==> config.mk <==
export PLATFORM = asap7
export DESIGN_NAME = mdu_iter
export DESIGN_NICKNAME = d
export VERILOG_FILES = /design/src/rtl/mdu_pkg.sv /design/src/rtl/mdu_iter_step.sv /design/src/rtl/mdu_iter.sv
export SDC_FILE = /design/constraint.sdc
export NUM_CORES = 1
export LEC_CHECK = 0
export BUFFER_PORTS_ARGS = -buffer_cell BUFx2_ASAP7_75t_R
export CAP_MARGIN = 10
export CORE_MARGIN = 1
export CORE_UTILIZATION = 35
export CORNER = WC
export DETAILED_ROUTE_END_ITERATION = 6
export PLACE_DENSITY = 0.6
export SYNTH_ARGS = -nofsm -noshare
export SYNTH_HDL_FRONTEND = slang
export SYNTH_SLANG_ARGS = --single-unit
==> constraint.sdc <==
# times in ps, capacitances in fF
create_clock -name clk -period 950 [get_ports clk]
set_clock_uncertainty 10 [all_clocks]
set_input_delay 190 -clock clk [delete_from_list [all_inputs] [get_ports clk]]
set_output_delay 190 -clock clk [all_outputs]
set_load 10 [all_outputs]
==> src/rtl/mdu_pkg.sv <==
// rtl/mdu_pkg.sv - shared opcodes, FSM states and decode helpers for the MDU
//
// Purpose : opcode encodings presented by ID/EX to mdu_iter, FSM state
//           encoding, and small decode helpers used by the MDU.
// Ports   : none (package)
package mdu_pkg;

  localparam logic [3:0] OP_NOP   = 4'd0;
  localparam logic [3:0] OP_MULT  = 4'd1;
  localparam logic [3:0] OP_MULTU = 4'd2;
  localparam logic [3:0] OP_DIV   = 4'd3;
  localparam logic [3:0] OP_DIVU  = 4'd4;
  localparam logic [3:0] OP_MFHI  = 4'd5;
  localparam logic [3:0] OP_MFLO  = 4'd6;
  localparam logic [3:0] OP_MTHI  = 4'd7;
  localparam logic [3:0] OP_MTLO  = 4'd8;

  typedef enum logic [1:0] {
    ST_IDLE = 2'd0,
    ST_RUN  = 2'd1,
    ST_FIX  = 2'd2
  } mdu_state_t;

  // Multi-cycle ops that occupy the iterative datapath.
  function automatic logic op_is_muldiv(input logic [3:0] op);
    return (op == OP_MULT) || (op == OP_MULTU) || (op == OP_DIV) || (op == OP_DIVU);
  endfunction

  // Any recognised MDU op; unused encodings behave as NOP.
  function automatic logic op_is_valid(input logic [3:0] op);
    return (op != OP_NOP) && (op <= OP_MTLO);
  endfunction

endpackage

==> src/rtl/mdu_iter_step.sv <==
// rtl/mdu_iter_step.sv - one combinational multiply or divide iteration
//
// Purpose : a single shift-add (multiply) or restoring trial-subtract
//           (divide) step on a WIDTH+1-bit partial register.
// Ports   :
//   is_div    in   1        1 = divide step, 0 = multiply step
//   part_in   in   WIDTH+1  partial product (mult) / partial remainder (div)
//   low_in    in   WIDTH    multiplier bits (mult) / dividend-quotient bits (div)
//   opnd      in   WIDTH    multiplicand (mult) / divisor (div), magnitudes
//   part_out  out  WIDTH+1  partial register after this step
//   low_out   out  WIDTH    low register after this step
module mdu_iter_step #(
  parameter int WIDTH = 32
) (
  input  logic             is_div,
  input  logic [WIDTH:0]   part_in,
  input  logic [WIDTH-1:0] low_in,
  input  logic [WIDTH-1:0] opnd,
  output logic [WIDTH:0]   part_out,
  output logic [WIDTH-1:0] low_out
);

  logic [WIDTH:0]   sum;
  logic [WIDTH:0]   rem_sh;
  logic [WIDTH+1:0] diff;

  always_comb begin
    // Multiply: add multiplicand when the multiplier LSB is set, then shift
    // the {part, low} pair right so product bits fall into low.
    sum    = part_in + (low_in[0] ? {1'b0, opnd} : '0);
    // Divide: shift the next dividend bit into the remainder, then try to
    // subtract. The extra top bit of diff is the borrow.
    rem_sh = {part_in[WIDTH-1:0], low_in[WIDTH-1]};
    diff   = {1'b0, rem_sh} - {2'b00, opnd};

    part_out = {1'b0, sum[WIDTH:1]};
    low_out  = {sum[0], low_in[WIDTH-1:1]};

    if (is_div) begin
      if (!diff[WIDTH+1]) begin
        part_out = diff[WIDTH:0];
        low_out  = {low_in[WIDTH-2:0], 1'b1};
      end else begin
        part_out = rem_sh;
        low_out  = {low_in[WIDTH-2:0], 1'b0};
      end
    end
  end

endmodule

==> src/rtl/mdu_iter.sv <==
// rtl/mdu_iter.sv - iterative multiply/divide unit owning HI/LO
//
// Purpose : EX-stage MULT/MULTU/DIV/DIVU (one result bit per cycle) plus
//           MFHI/MFLO/MTHI/MTLO. Drives a combinational pipeline stall.
// Config  : MDU_DIV0_FLAG_EN - divide by zero skips iteration and raises div0.
// Ports   :
//   clk      in   1      rising-edge clock
//   reset    in   1      synchronous, active-high
//   op       in   4      MDU opcode (mdu_pkg OP_*), unused codes = NOP
//   a        in   WIDTH  rs: multiplicand / dividend / MTHI-MTLO data
//   b        in   WIDTH  rt: multiplier / divisor
//   kill     in   1      EX flush: abort in-flight op, ignore current op
//   stall    out  1      comb: valid op presented while busy and not killed
//   busy     out  1      FSM not idle
//   done     out  1      one-cycle pulse after HI/LO written by mult/div
//   div0     out  1      (MDU_DIV0_FLAG_EN only) pulses with done on x/0
//   hi, lo   out  WIDTH  architectural HI/LO
//   rd_data  out  WIDTH  comb: MFHI -> hi, MFLO -> lo, else 0
module mdu_iter
  import mdu_pkg::*;
#(
  parameter int WIDTH = 32
) (
  input  logic             clk,
  input  logic             reset,
  input  logic [3:0]       op,
  input  logic [WIDTH-1:0] a,
  input  logic [WIDTH-1:0] b,
  input  logic             kill,
  output logic             stall,
  output logic             busy,
  output logic             done,
`ifdef MDU_DIV0_FLAG_EN
  output logic             div0,
`endif
  output logic [WIDTH-1:0] hi,
  output logic [WIDTH-1:0] lo,
  output logic [WIDTH-1:0] rd_data
);

  localparam int CW = $clog2(WIDTH);
  localparam logic [CW-1:0] LAST_STEP = CW'(WIDTH - 1);

  mdu_state_t state, state_nxt;

  logic [CW-1:0]    cnt;
  logic [WIDTH:0]   part;
  logic [WIDTH-1:0] low;
  logic [WIDTH-1:0] opnd;
  logic             is_div_q;
  logic             neg_q;    // negate product (mult) or quotient (div)
  logic             neg_r;    // negate remainder (signed div, negative dividend)

  logic [WIDTH:0]   step_part;
  logic [WIDTH-1:0] step_low;

  logic             op_signed;
  logic             op_div;
  logic             a_neg;
  logic             b_neg;
  logic [WIDTH-1:0] a_abs;
  logic [WIDTH-1:0] b_abs;
  logic             accept;
  logic             div0_hit;

  logic [2*WIDTH-1:0] prod;
  logic [2*WIDTH-1:0] prod_fix;
  logic [WIDTH-1:0]   quo_fix;
  logic [WIDTH-1:0]   rem_fix;

  // ---------------------------------------------------------------- decode
  always_comb begin
    op_signed = (op == OP_MULT) || (op == OP_DIV);
    op_div    = (op == OP_DIV) || (op == OP_DIVU);
    a_neg     = op_signed & a[WIDTH-1];
    b_neg     = op_signed & b[WIDTH-1];
    // Two's complement of MIN_INT is itself, which is the correct unsigned
    // magnitude, so no special case is needed here.
    a_abs     = a_neg ? -a : a;
    b_abs     = b_neg ? -b : b;
    accept    = (state == ST_IDLE) && !kill && op_is_muldiv(op);
  end

`ifdef MDU_DIV0_FLAG_EN
  logic div0_pend;
  assign div0_hit = accept && op_div && (b == '0);
`else
  assign div0_hit = 1'b0;
`endif

  // ------------------------------------------------------------ step logic
  mdu_iter_step #(.WIDTH(WIDTH)) u_step (
    .is_div   (is_div_q),
    .part_in  (part),
    .low_in   (low),
    .opnd     (opnd),
    .part_out (step_part),
    .low_out  (step_low)
  );

  // ------------------------------------------------------------------ FSM
  always_ff @(posedge clk) begin
    if (reset) begin
      state <= ST_IDLE;
    end else begin
      state <= state_nxt;
    end
  end

  always_comb begin
    state_nxt = state;
    busy      = (state != ST_IDLE);
    // kill already discards whatever op is presented, so it never stalls.
    stall     = busy && op_is_valid(op) && !kill;
    case (state)
      ST_IDLE: begin
        if (accept) begin
          state_nxt = div0_hit ? ST_FIX : ST_RUN;
        end
      end
      ST_RUN: begin
        if (kill) begin
          state_nxt = ST_IDLE;
        end else if (cnt == LAST_STEP) begin
          state_nxt = ST_FIX;
        end
      end
      ST_FIX:  state_nxt = ST_IDLE;
      default: state_nxt = ST_IDLE;
    endcase
  end

  // ------------------------------------------------------------ sign fixup
  always_comb begin
    prod     = {part[WIDTH-1:0], low};
    prod_fix = neg_q ? -prod : prod;
    quo_fix  = neg_q ? -low : low;
    rem_fix  = neg_r ? -part[WIDTH-1:0] : part[WIDTH-1:0];
  end

  // ------------------------------------------------------------- datapath
  always_ff @(posedge clk) begin
    if (reset) begin
      cnt      <= '0;
      part     <= '0;
      low      <= '0;
      opnd     <= '0;
      is_div_q <= 1'b0;
      neg_q    <= 1'b0;
      neg_r    <= 1'b0;
      hi       <= '0;
      lo       <= '0;
      done     <= 1'b0;
`ifdef MDU_DIV0_FLAG_EN
      div0_pend <= 1'b0;
      div0      <= 1'b0;
`endif
    end else begin
      done <= 1'b0;
`ifdef MDU_DIV0_FLAG_EN
      div0 <= 1'b0;
`endif
      case (state)
        ST_IDLE: begin
          if (accept) begin
            cnt      <= '0;
            is_div_q <= op_div;
            neg_q    <= a_neg ^ b_neg;
            neg_r    <= op_div & a_neg;
            part     <= '0;
            // Divide shifts the dividend out of low; multiply shifts the
            // multiplier out of low and keeps the multiplicand in opnd.
            low      <= op_div ? a_abs : b_abs;
            opnd     <= op_div ? b_abs : a_abs;
`ifdef MDU_DIV0_FLAG_EN
            div0_pend <= div0_hit;
            if (div0_hit) begin
              // Preload the final answer so FIX writes it unchanged.
              part  <= {1'b0, a};
              low   <= '1;
              neg_q <= 1'b0;
              neg_r <= 1'b0;
            end
`endif
          end else if (!kill && (op == OP_MTHI)) begin
            hi <= a;
          end else if (!kill && (op == OP_MTLO)) begin
            lo <= a;
          end
        end
        ST_RUN: begin
          if (!kill) begin
            part <= step_part;
            low  <= step_low;
            cnt  <= cnt + CW'(1);
          end
        end
        ST_FIX: begin
          if (!kill) begin
            if (is_div_q) begin
              hi <= rem_fix;
              lo <= quo_fix;
            end else begin
              {hi, lo} <= prod_fix;
            end
            done <= 1'b1;
`ifdef MDU_DIV0_FLAG_EN
            div0 <= div0_pend;
`endif
          end
        end
        default: ;
      endcase
    end
  end

  // --------------------------------------------------------------- read port
  always_comb begin
    rd_data = '0;
    if (op == OP_MFHI) begin
      rd_data = hi;
    end else if (op == OP_MFLO) begin
      rd_data = lo;
    end
  end

endmodule

---- After elaboration in Yosys (flattened, before gate mapping) ----
Cells that the tools add are included.
storage, ports and cells
  register bits ........................... 172
  input port bits ......................... 71
  output and inout port bits .............. 99
  word-level logic and storage cells ...... 107
cells by class
  add/subtract/negate cells ............... 8
  magnitude comparators ................... 1
  eq/ne operators ......................... 19
  multiplexer cells ....................... 39
  bitwise logic cells ..................... 5
  reductions and logical operators ........ 24
operators by type and width
  kind                                                              count
  32-bit 2-to-1 mux                                                 21
  32-bit case mux with 2 select lines                               3
  33-bit 2-to-1 mux                                                 4
  32-bit negator                                                    4
  33-bit case mux with 2 select lines                               1
  64-bit 2-to-1 mux                                                 1
  64-bit negator                                                    1
  33-bit by 32-bit subtractor with 34-bit output                    1
  33-bit adder                                                      1
  4-bit by 3-bit == test with 1-bit output (second input constant)  4
  5-bit 2-to-1 mux                                                  2
  2-bit != test (second input constant)                             5
  5-bit case mux with 2 select lines                                1
  4-bit by 2-bit == test with 1-bit output (second input constant)  2
  1-bit logical AND                                                 7
  2-bit 2-to-1 mux                                                  3
  2-bit nonzero test                                                3
  5-bit by 1-bit adder with 5-bit output (second input constant)    1
  5-bit == test (second input constant)                             1
  1-bit logical OR                                                  5
  5-bit AND reduction                                               1
  4-bit by 1-bit == test with 1-bit output (second input constant)  1
  4-bit == test (second input constant)                             1
  4-bit <= comparator (second input constant)                       1
  16 further kinds                                                  21

---- Longest topological paths before layout ----
Gate-level depths: netlist of the first run.
  depth in word-level cells ............... 7
  depth in mapped cells ................... 21
  mapped depth without buffers ............ 13

---- Cells and area by module ----
Synthesis of the first run repeated with hierarchy kept, for this count alone.
unflattened totals
  cells, all modules ...................... 2580
  area total of the unflattened synthesis .. 297.986 um^2
by module, submodules not included
  module         instances  cells an instance  area each (um^2)  sequential area each (um^2)
  mdu_iter       1          1616               196.057           50.155
  mdu_iter_step  1          964                101.929           0.000

---- Least setup slack after synthesis of the first run ----
Ideal clock, no wire load.
  path kind ............................... reg2reg
  start ................................... reg low[0]
  end ..................................... reg part[19]
  setup time .............................. 9.4 ps
  arrival time ............................ 1025.6 ps
  required time ........................... 930.6 ps
  path slack .............................. -95.0 ps
  stages on the path, launching flop included .. 21
  buffers on the path ..................... 7
  period minus slack after synthesis ...... 1045.0 ps
  cells stage by stage .................... DFFHQNx1 BUFx2 BUFx2 BUFx2 BUFx2 BUFx2 BUFx2 BUFx2 OR2x2 FAx1 INVx1 AO21x1 AO221x1 AO21x1 AO21x1 AO221x1 OA211x2 XNOR2x2 NAND2x1 OA211x2 AO21x1
on the way
  cells in the longest elaborated chain, start to end .. 5
ends and longest elaborated chain
  what                                 line                 text
  from (decl)                          mdu_iter.sv:48       logic [WIDTH-1:0] low;
  from (signal assigned)               mdu_iter.sv:173      low <= op_div ? a_abs : b_abs;
  from (signal assigned)               mdu_iter.sv:194      low <= step_low;
  32-bit 2-to-1 mux                    mdu_iter_step.sv:30  sum = part_in + (low_in[0] ? {1'b0, opnd} : '0);
  33-bit adder                         mdu_iter_step.sv:30
  33-bit 2-to-1 mux                    mdu_iter_step.sv:39  if (is_div) begin
  33-bit 2-to-1 mux                    mdu_iter.sv:192      if (!kill) begin
  33-bit case mux with 2 select lines  mdu_iter.sv:163      case (state)
  to (signal assigned)                 mdu_iter.sv:193      part <= step_part;
  to (decl)                            mdu_iter.sv:47       logic [WIDTH:0] part;
Every way passes these cells. The select of a mux whose other input is x is not followed.
A chain may end at the register's enable or synchronous reset.

---- Worst setup path in the final report of the first run ----
  start ................................... reg low[0]
  end ..................................... reg part[31]
The elaborated chain is that of the path after synthesis.

==> run metrics, run 1 <==
status=completed; First DRT Iteration DRCs=629; core area=807 um^2; Critical Path RT=1038 ps; final wirelength=8.76 mm; Clock power frac=0.342; Post-synth top flop=DFFHQNx1; power density cells=1990 nW/um^2; final std cells w/o fill=2746; Max Cap Viol=0; max-slew violations=0; Simple-Gate Fraction of Synth Area=0.224; GR Overflow Total=0; DP HPWL=6.90 mm; # DRC=0; area occupied by multi-input gates=206 um^2; clock root cell=BUFx8; Compound-Gate Fraction of Synth Area=0.324; Placement Cell Area=291 um^2; Slew headroom=0.164; Cells after DPL=2714; Max Fclk=1.18 GHz; hold_ws=86.0 ps; Reg area=50.2 um^2; Net Sw Frac=0.330; Setup crit end kind=flip-flop; P_sw=197 uW; area of the die=932 um^2; width of the die=30.5 um; post_cts resized=0; overall power=595 uW; post-synthesis sequential area ratio=0.176; Clock Pin Slew Worst Setup and Hold Paths=20 ps; FF+latch count, synth=172; maximum root-to-sink buffer count=2; Synth Net Count=2551; reg2reg setup slack=101 ps; Seq pwr share=0.330; Total Routing Usage GR=0.110; DR WL/cell=3.19 um; area grow syn2layout=5.22%; Chip Height=30.5 um; Peak VDD IR=1420 uV; final worst slack=101 ps; Nets=2543; vias in the first global route=20848; Final Hold Viols=0; final instance area=300 um^2; ratio of cells with drive above 1 in the final layout=0.473; TritonCTS clock tree=done; Post-Syn Area=285 um^2; setup total negative slack=0 ps; final cycle utilization of the critical path=0.894; leakage power=4370 nW; TritonRoute pass-1 iters=4; H-tree Lvls=4; CTS sink cnt=172; Logic pwr share=0.328; RSZ-0062 raised after global routing=no; total CTS buffers=17; CTS Hold Bufs=0; vias per cell=8.80; Finish-stage setup viols=0; DP Worst Slack=16.1 ps; async set or reset register ratio after synthesis=0; wire length of the first global-routing pass=12.7 mm; CP Launch Type=flip-flop; hold crit path type=flip-flop to flip-flop; combinational family with the most area after synthesis=compound AO/OA/AOI/OAI gates; Period minus WS final=849 ps; measured slew at the worst slew-check pin=268 ps; internal power=394 uW; largest net degree at the start of global routing=69; CP arrival=937 ps; Worst Path Max Fanout=68; Post-CTS Setup Bufs=0; synth unique cells=44; Initial Util=0.353; Synth warnings=1; Buffers on Ports=169; routed vias=24157; XOR/XNOR share of the synthesized area=0.156; worst skew pair latency=124 ps; adder-cell share of the synthesized area=0.0180; row cnt=105; CP Class=flip-flop to flip-flop; Ports=170; Final Wtd Congestion=0.611; Fillers=3956; ANT nets after route=0; ANT cells=0; utilization after layout=0.371; Mapped Cells=2478; Post-Syn Area per Cell=0.115 um^2
cells in the mapped netlist, types with 2 or more instances:
cell,count,area (um^2)
DFFHQNx1,172,50.2
OR4x1,33,3.37
XNOR2x1,2,0.350
MAJx2,36,4.72
AO221x1,24,3.50
XNOR2x2,242,38.8
AO222x2,3,0.525
XOR2x2,33,5.29
AO32x1,28,3.27
NOR2x1,70,6.12
OR4x2,3,0.350
AND5x1,15,1.75
OA33x2,3,0.437
OA31x2,2,0.437
AND4x1,36,3.67
NAND3x1,3,0.481
INVx1,183,8.00
OAI21x1,31,3.62
AO21x1,270,23.6
NOR3x1,2,0.321
NAND2x1,111,9.71
OA21x2,145,14.8
AND3x1,80,7.00
AO211x2,3,0.700
BUFx2,282,20.6
AO31x2,2,0.467
OAI22x1,36,5.25
OR3x1,97,8.49
OA22x2,12,1.75
AOI221x1,3,0.612
OR5x1,18,2.10
AND2x2,167,14.6
AOI21x1,43,5.02
AOI211x1,42,7.35
FAx1,2,0.408
OR2x2,65,5.69
OA211x2,154,18.0
OA222x2,7,1.22
AO22x1,12,1.57
AOI22x1,2,0.292
path summary, 6_finish.rpt:
| kind | startpoint | end | cells after the start |
|---|---|---|---|
| max | low[0] | part[31] | 13 |
| min | cnt[4] | state[1] | 2 |
| max reg2reg | low[0] | part[31] | 13 |
| min reg2reg | cnt[4] | state[1] | 2 |
logic make-up (layout without fill, tap and decap cells):
logic type	after synthesis	after routing
buffers and inverters	467	472
adder cells (fa/ha/maj)	38	38
flip-flops	172	172
AND/OR/NAND/NOR	702	702
AO/OA/AOI/OAI	822	822
XOR/XNOR	277	277
cell type report:
cell class	instances	share of cell area
inverter	183	0.0270
multi-input combinational	1839	0.687
clock inverter	9	0.00686
tap	263	0.0256
sequential	172	0.168
timing repair buffer	257	0.0642
clock buffer	23	0.0217
power by group through the flow:
stage,Combinational [mW],Clock (mW),Sequential [mW]
finish,0.195,0.203,0.196
global route,0.202,0.210,0.197
global placement,0.192,0,0.201
CTS,0.193,0.204,0.196
floorplan,0.171,0,0.195
detailed placement,0.193,0,0.201
routing by layer:
metal / track usage / vias up / wire [um] / share of wire
M7: 0 / - / 0 / 0
M1: - / 8653 / - / -
M4: 0.0375 / 161 / 1150 / 0.13
M6: 0 / 0 / 3 / 0.00034
M5: 0.0222 / 2 / 179 / 0.020
M3: 0.205 / 1892 / 3930 / 0.45
M2: 0.272 / 13449 / 3490 / 0.40
cells in the final DEF (no fill, tap or decap), types with 24 or more instances in the layout:
cell type and n:
NAND2x1 111, AND3x1 80, AND2x2 167, OR4x1 33, AND4x1 36, XNOR2x2 242
AO221x1 24, OR3x1 97, OR2x2 65, OAI22x1 36, AOI21x1 43, OA21x2 145
BUFx2 242, MAJx2 36, XOR2x2 33, OAI21x1 31, DFFHQNx1 169, NOR2x1 70
OA211x2 154, AOI211x1 42, INVx1 180, AO32x1 28, AO21x1 269
critical path: stages (launching register included):
cell and delay [ps]:
DFFHQNx3 132, BUFx5 102, BUFx2 112, NOR2x1 40, AND2x2 38, AO21x1 32, AO32x1 49, OAI21x1 34
NOR2x1 33, OR3x1 47, OA211x2 53, INVx1 15, OR4x1 25, AND4x1 44
registers in the layout, summed over array words and instances, names as in the netlist:
| name | count |
|---|---|
| neg_q | 1 |
| part | 33 |
| hi | 32 |
| state | 2 |
| opnd | 32 |
| neg_r | 1 |
| done | 1 |
| low | 32 |
| cnt | 5 |
| is_div_q | 1 |
| lo | 32 |
(Power assumes the default switching activity.)
==> inputs of run 2 (changes only) <==
--- a/constraint.sdc
+++ b/constraint.sdc
@@ -5,2 +5,2 @@
 set_output_delay 190 -clock clk [all_outputs]
-set_load 10 [all_outputs]
+set_load 2 [all_outputs]
==> run metrics, run 2 (synthesis gave the netlist of run 1 again) <==
status=completed (unchanged); max-slew violations=0 (unchanged); CP Launch Type=flip-flop (unchanged); wire length of the first global-routing pass=12.6 mm (was 12.7 mm); commonest non-fill, non-tap cell in the layout=AO21x1 (unchanged); Cells after DPL=2714 (unchanged); utilization after layout=0.372 (was 0.371); crit path buf inv count=3 (unchanged); power density cells=1940 nW/um^2 (was 1990 nW/um^2); most frequent cells in the layout=AO21x1 (269), XNOR2x2 (242), BUFx2 (237) (was AO21x1 (269), XNOR2x2 (242), BUFx2 (242)); Fillers=3918 (was 3956); Max Cap Viol=0 (unchanged); worst hold path stage count=1 (was 2); First DRT Iteration DRCs=528 (was 629); TritonRoute pass-1 iters=4 (unchanged); post_cts resized=0 (unchanged); Chip Height=30.5 um (unchanged); worst skew pair latency=123 ps (was 124 ps); Setup crit end kind=flip-flop (unchanged); DR WL M3=3.96 mm (was 3.93 mm); CP arrival=934 ps (was 937 ps); ANT cells=0 (unchanged); final std cells w/o fill=2746 (unchanged); Ports=170 (unchanged); maximum root-to-sink buffer count=2 (unchanged); # DRC=0 (unchanged); Worst Path Max Fanout=68 (unchanged); Buffers on Ports=169 (unchanged); Nets=2543 (unchanged); Total Routing Usage GR=0.110 (about the same); Crit path top cell by count=NOR2x1 (unchanged); Largest stage delay, worst path=133 ps (was 132 ps); Initial Util=0.353 (unchanged); TritonCTS clock tree=done (unchanged); DR WL M4=1.11 mm (was 1.15 mm); RSZ-0062 raised after global routing=no (unchanged); Slew headroom=0.163 (was 0.164); measured slew at the worst slew-check pin=268 ps (about the same); DP HPWL=6.90 mm (about the same); core area=807 um^2 (unchanged); CTS Hold Bufs=0 (unchanged); Finish-stage setup viols=0 (unchanged); ANT nets after route=0 (unchanged); GR Overflow Total=0 (unchanged); row cnt=105 (unchanged); max reg flops=33 (unchanged); routed vias=24181 (was 24157); area grow syn2layout=5.34% (was 5.22%); M2 WL=3.52 mm (was 3.49 mm); critical path's top delay family=buffers and inverters (unchanged); final wirelength=8.74 mm (was 8.76 mm); width of the die=30.5 um (unchanged); final cycle utilization of the critical path=0.891 (was 0.894); clock root cell=BUFx8 (unchanged); area of the die=932 um^2 (unchanged); largest net degree at the start of global routing=69 (unchanged); H-tree Lvls=4 (unchanged); vias in the first global route=20582 (was 20848); Reg area=50.2 um^2 (unchanged); stages on the worst setup path=13 (unchanged); Max Fclk=1.18 GHz (about the same); DR WL/cell=3.18 um (was 3.19 um); CP Class=flip-flop to flip-flop (unchanged); setup total negative slack=0 ps (unchanged); Post-CTS Setup Bufs=0 (unchanged); Final Hold Viols=0 (unchanged); Peak VDD IR=1410 uV (was 1420 uV); Critical Path RT=1037 ps (was 1038 ps); Reg with most FFs=part (unchanged); CTS sink cnt=172 (unchanged); hold crit path type=flip-flop to flip-flop (unchanged); Final Wtd Congestion=0.611 (unchanged); overall power=583 uW (was 595 uW); Worst path slowest cell=DFFHQNx3 (unchanged); total CTS buffers=17 (unchanged); R2R cell count=13 (unchanged); vias per cell=8.81 (was 8.80); hold_ws=88.0 ps (was 86.0 ps); area occupied by multi-input gates=206 um^2 (unchanged); Period minus WS final=847 ps (was 849 ps); leakage power=4380 nW (was 4370 nW); Clock Pin Slew Worst Setup and Hold Paths=22 ps (was 20 ps); ratio of cells with drive above 1 in the final layout=0.473 (unchanged); worst path cell trace=BUFx5 -> BUFx2 -> NOR2x1 -> AND2x2 -> AO21x1 -> AO32x1 -> OAI21x1 -> NOR2x1 -> OR3x1 -> OA211x2 -> INVx1 -> OR4x1 -> AND4x1 (unchanged)
[run 2: metal layers]
layer,vias up,track usage,part of all wire
M1,8653,-,-
M6,0,0,0
M3,1802,0.205,0.45
M5,0,0.0211,0.018
M7,-,0,0
M4,149,0.0342,0.13
M2,13577,0.275,0.40
[run 2: final timing paths]
check                           slack (ps)  endpoint   start
worst max-delay path                   103  part[31]  low[0]
worst max register to register         103  part[31]  low[0]
worst min register to register          88    lo[17]  lo[17]
worst min-delay path                    88    lo[17]  lo[17]
[run 2: where the power goes]
group / switching [mW] / internal, mW / total (mW)
logic: 0.0872 / 0.0916 / 0.183
clock network: 0.0886 / 0.115 / 0.204
registers: 0.0140 / 0.182 / 0.196
total: 0.190 / 0.389 / 0.583
[run 2: final cells by class]
class | instances | area share
clock buffer | 19 | 0.0198
sequential | 172 | 0.167
tap | 263 | 0.0256
multi-input combinational | 1839 | 0.686
timing repair buffer | 257 | 0.0643
clock inverter | 13 | 0.00972
inverter | 183 | 0.0269
[run 2: per-stage QoR]
stage / setup WS, ps / cell area (um^2)
global route: 91.3 / 300
finish: 103 / 300
global placement: 21.5 / 291
CTS: 121 / 300
detailed placement: 17.2 / 291
floorplan: 3.92 / 285
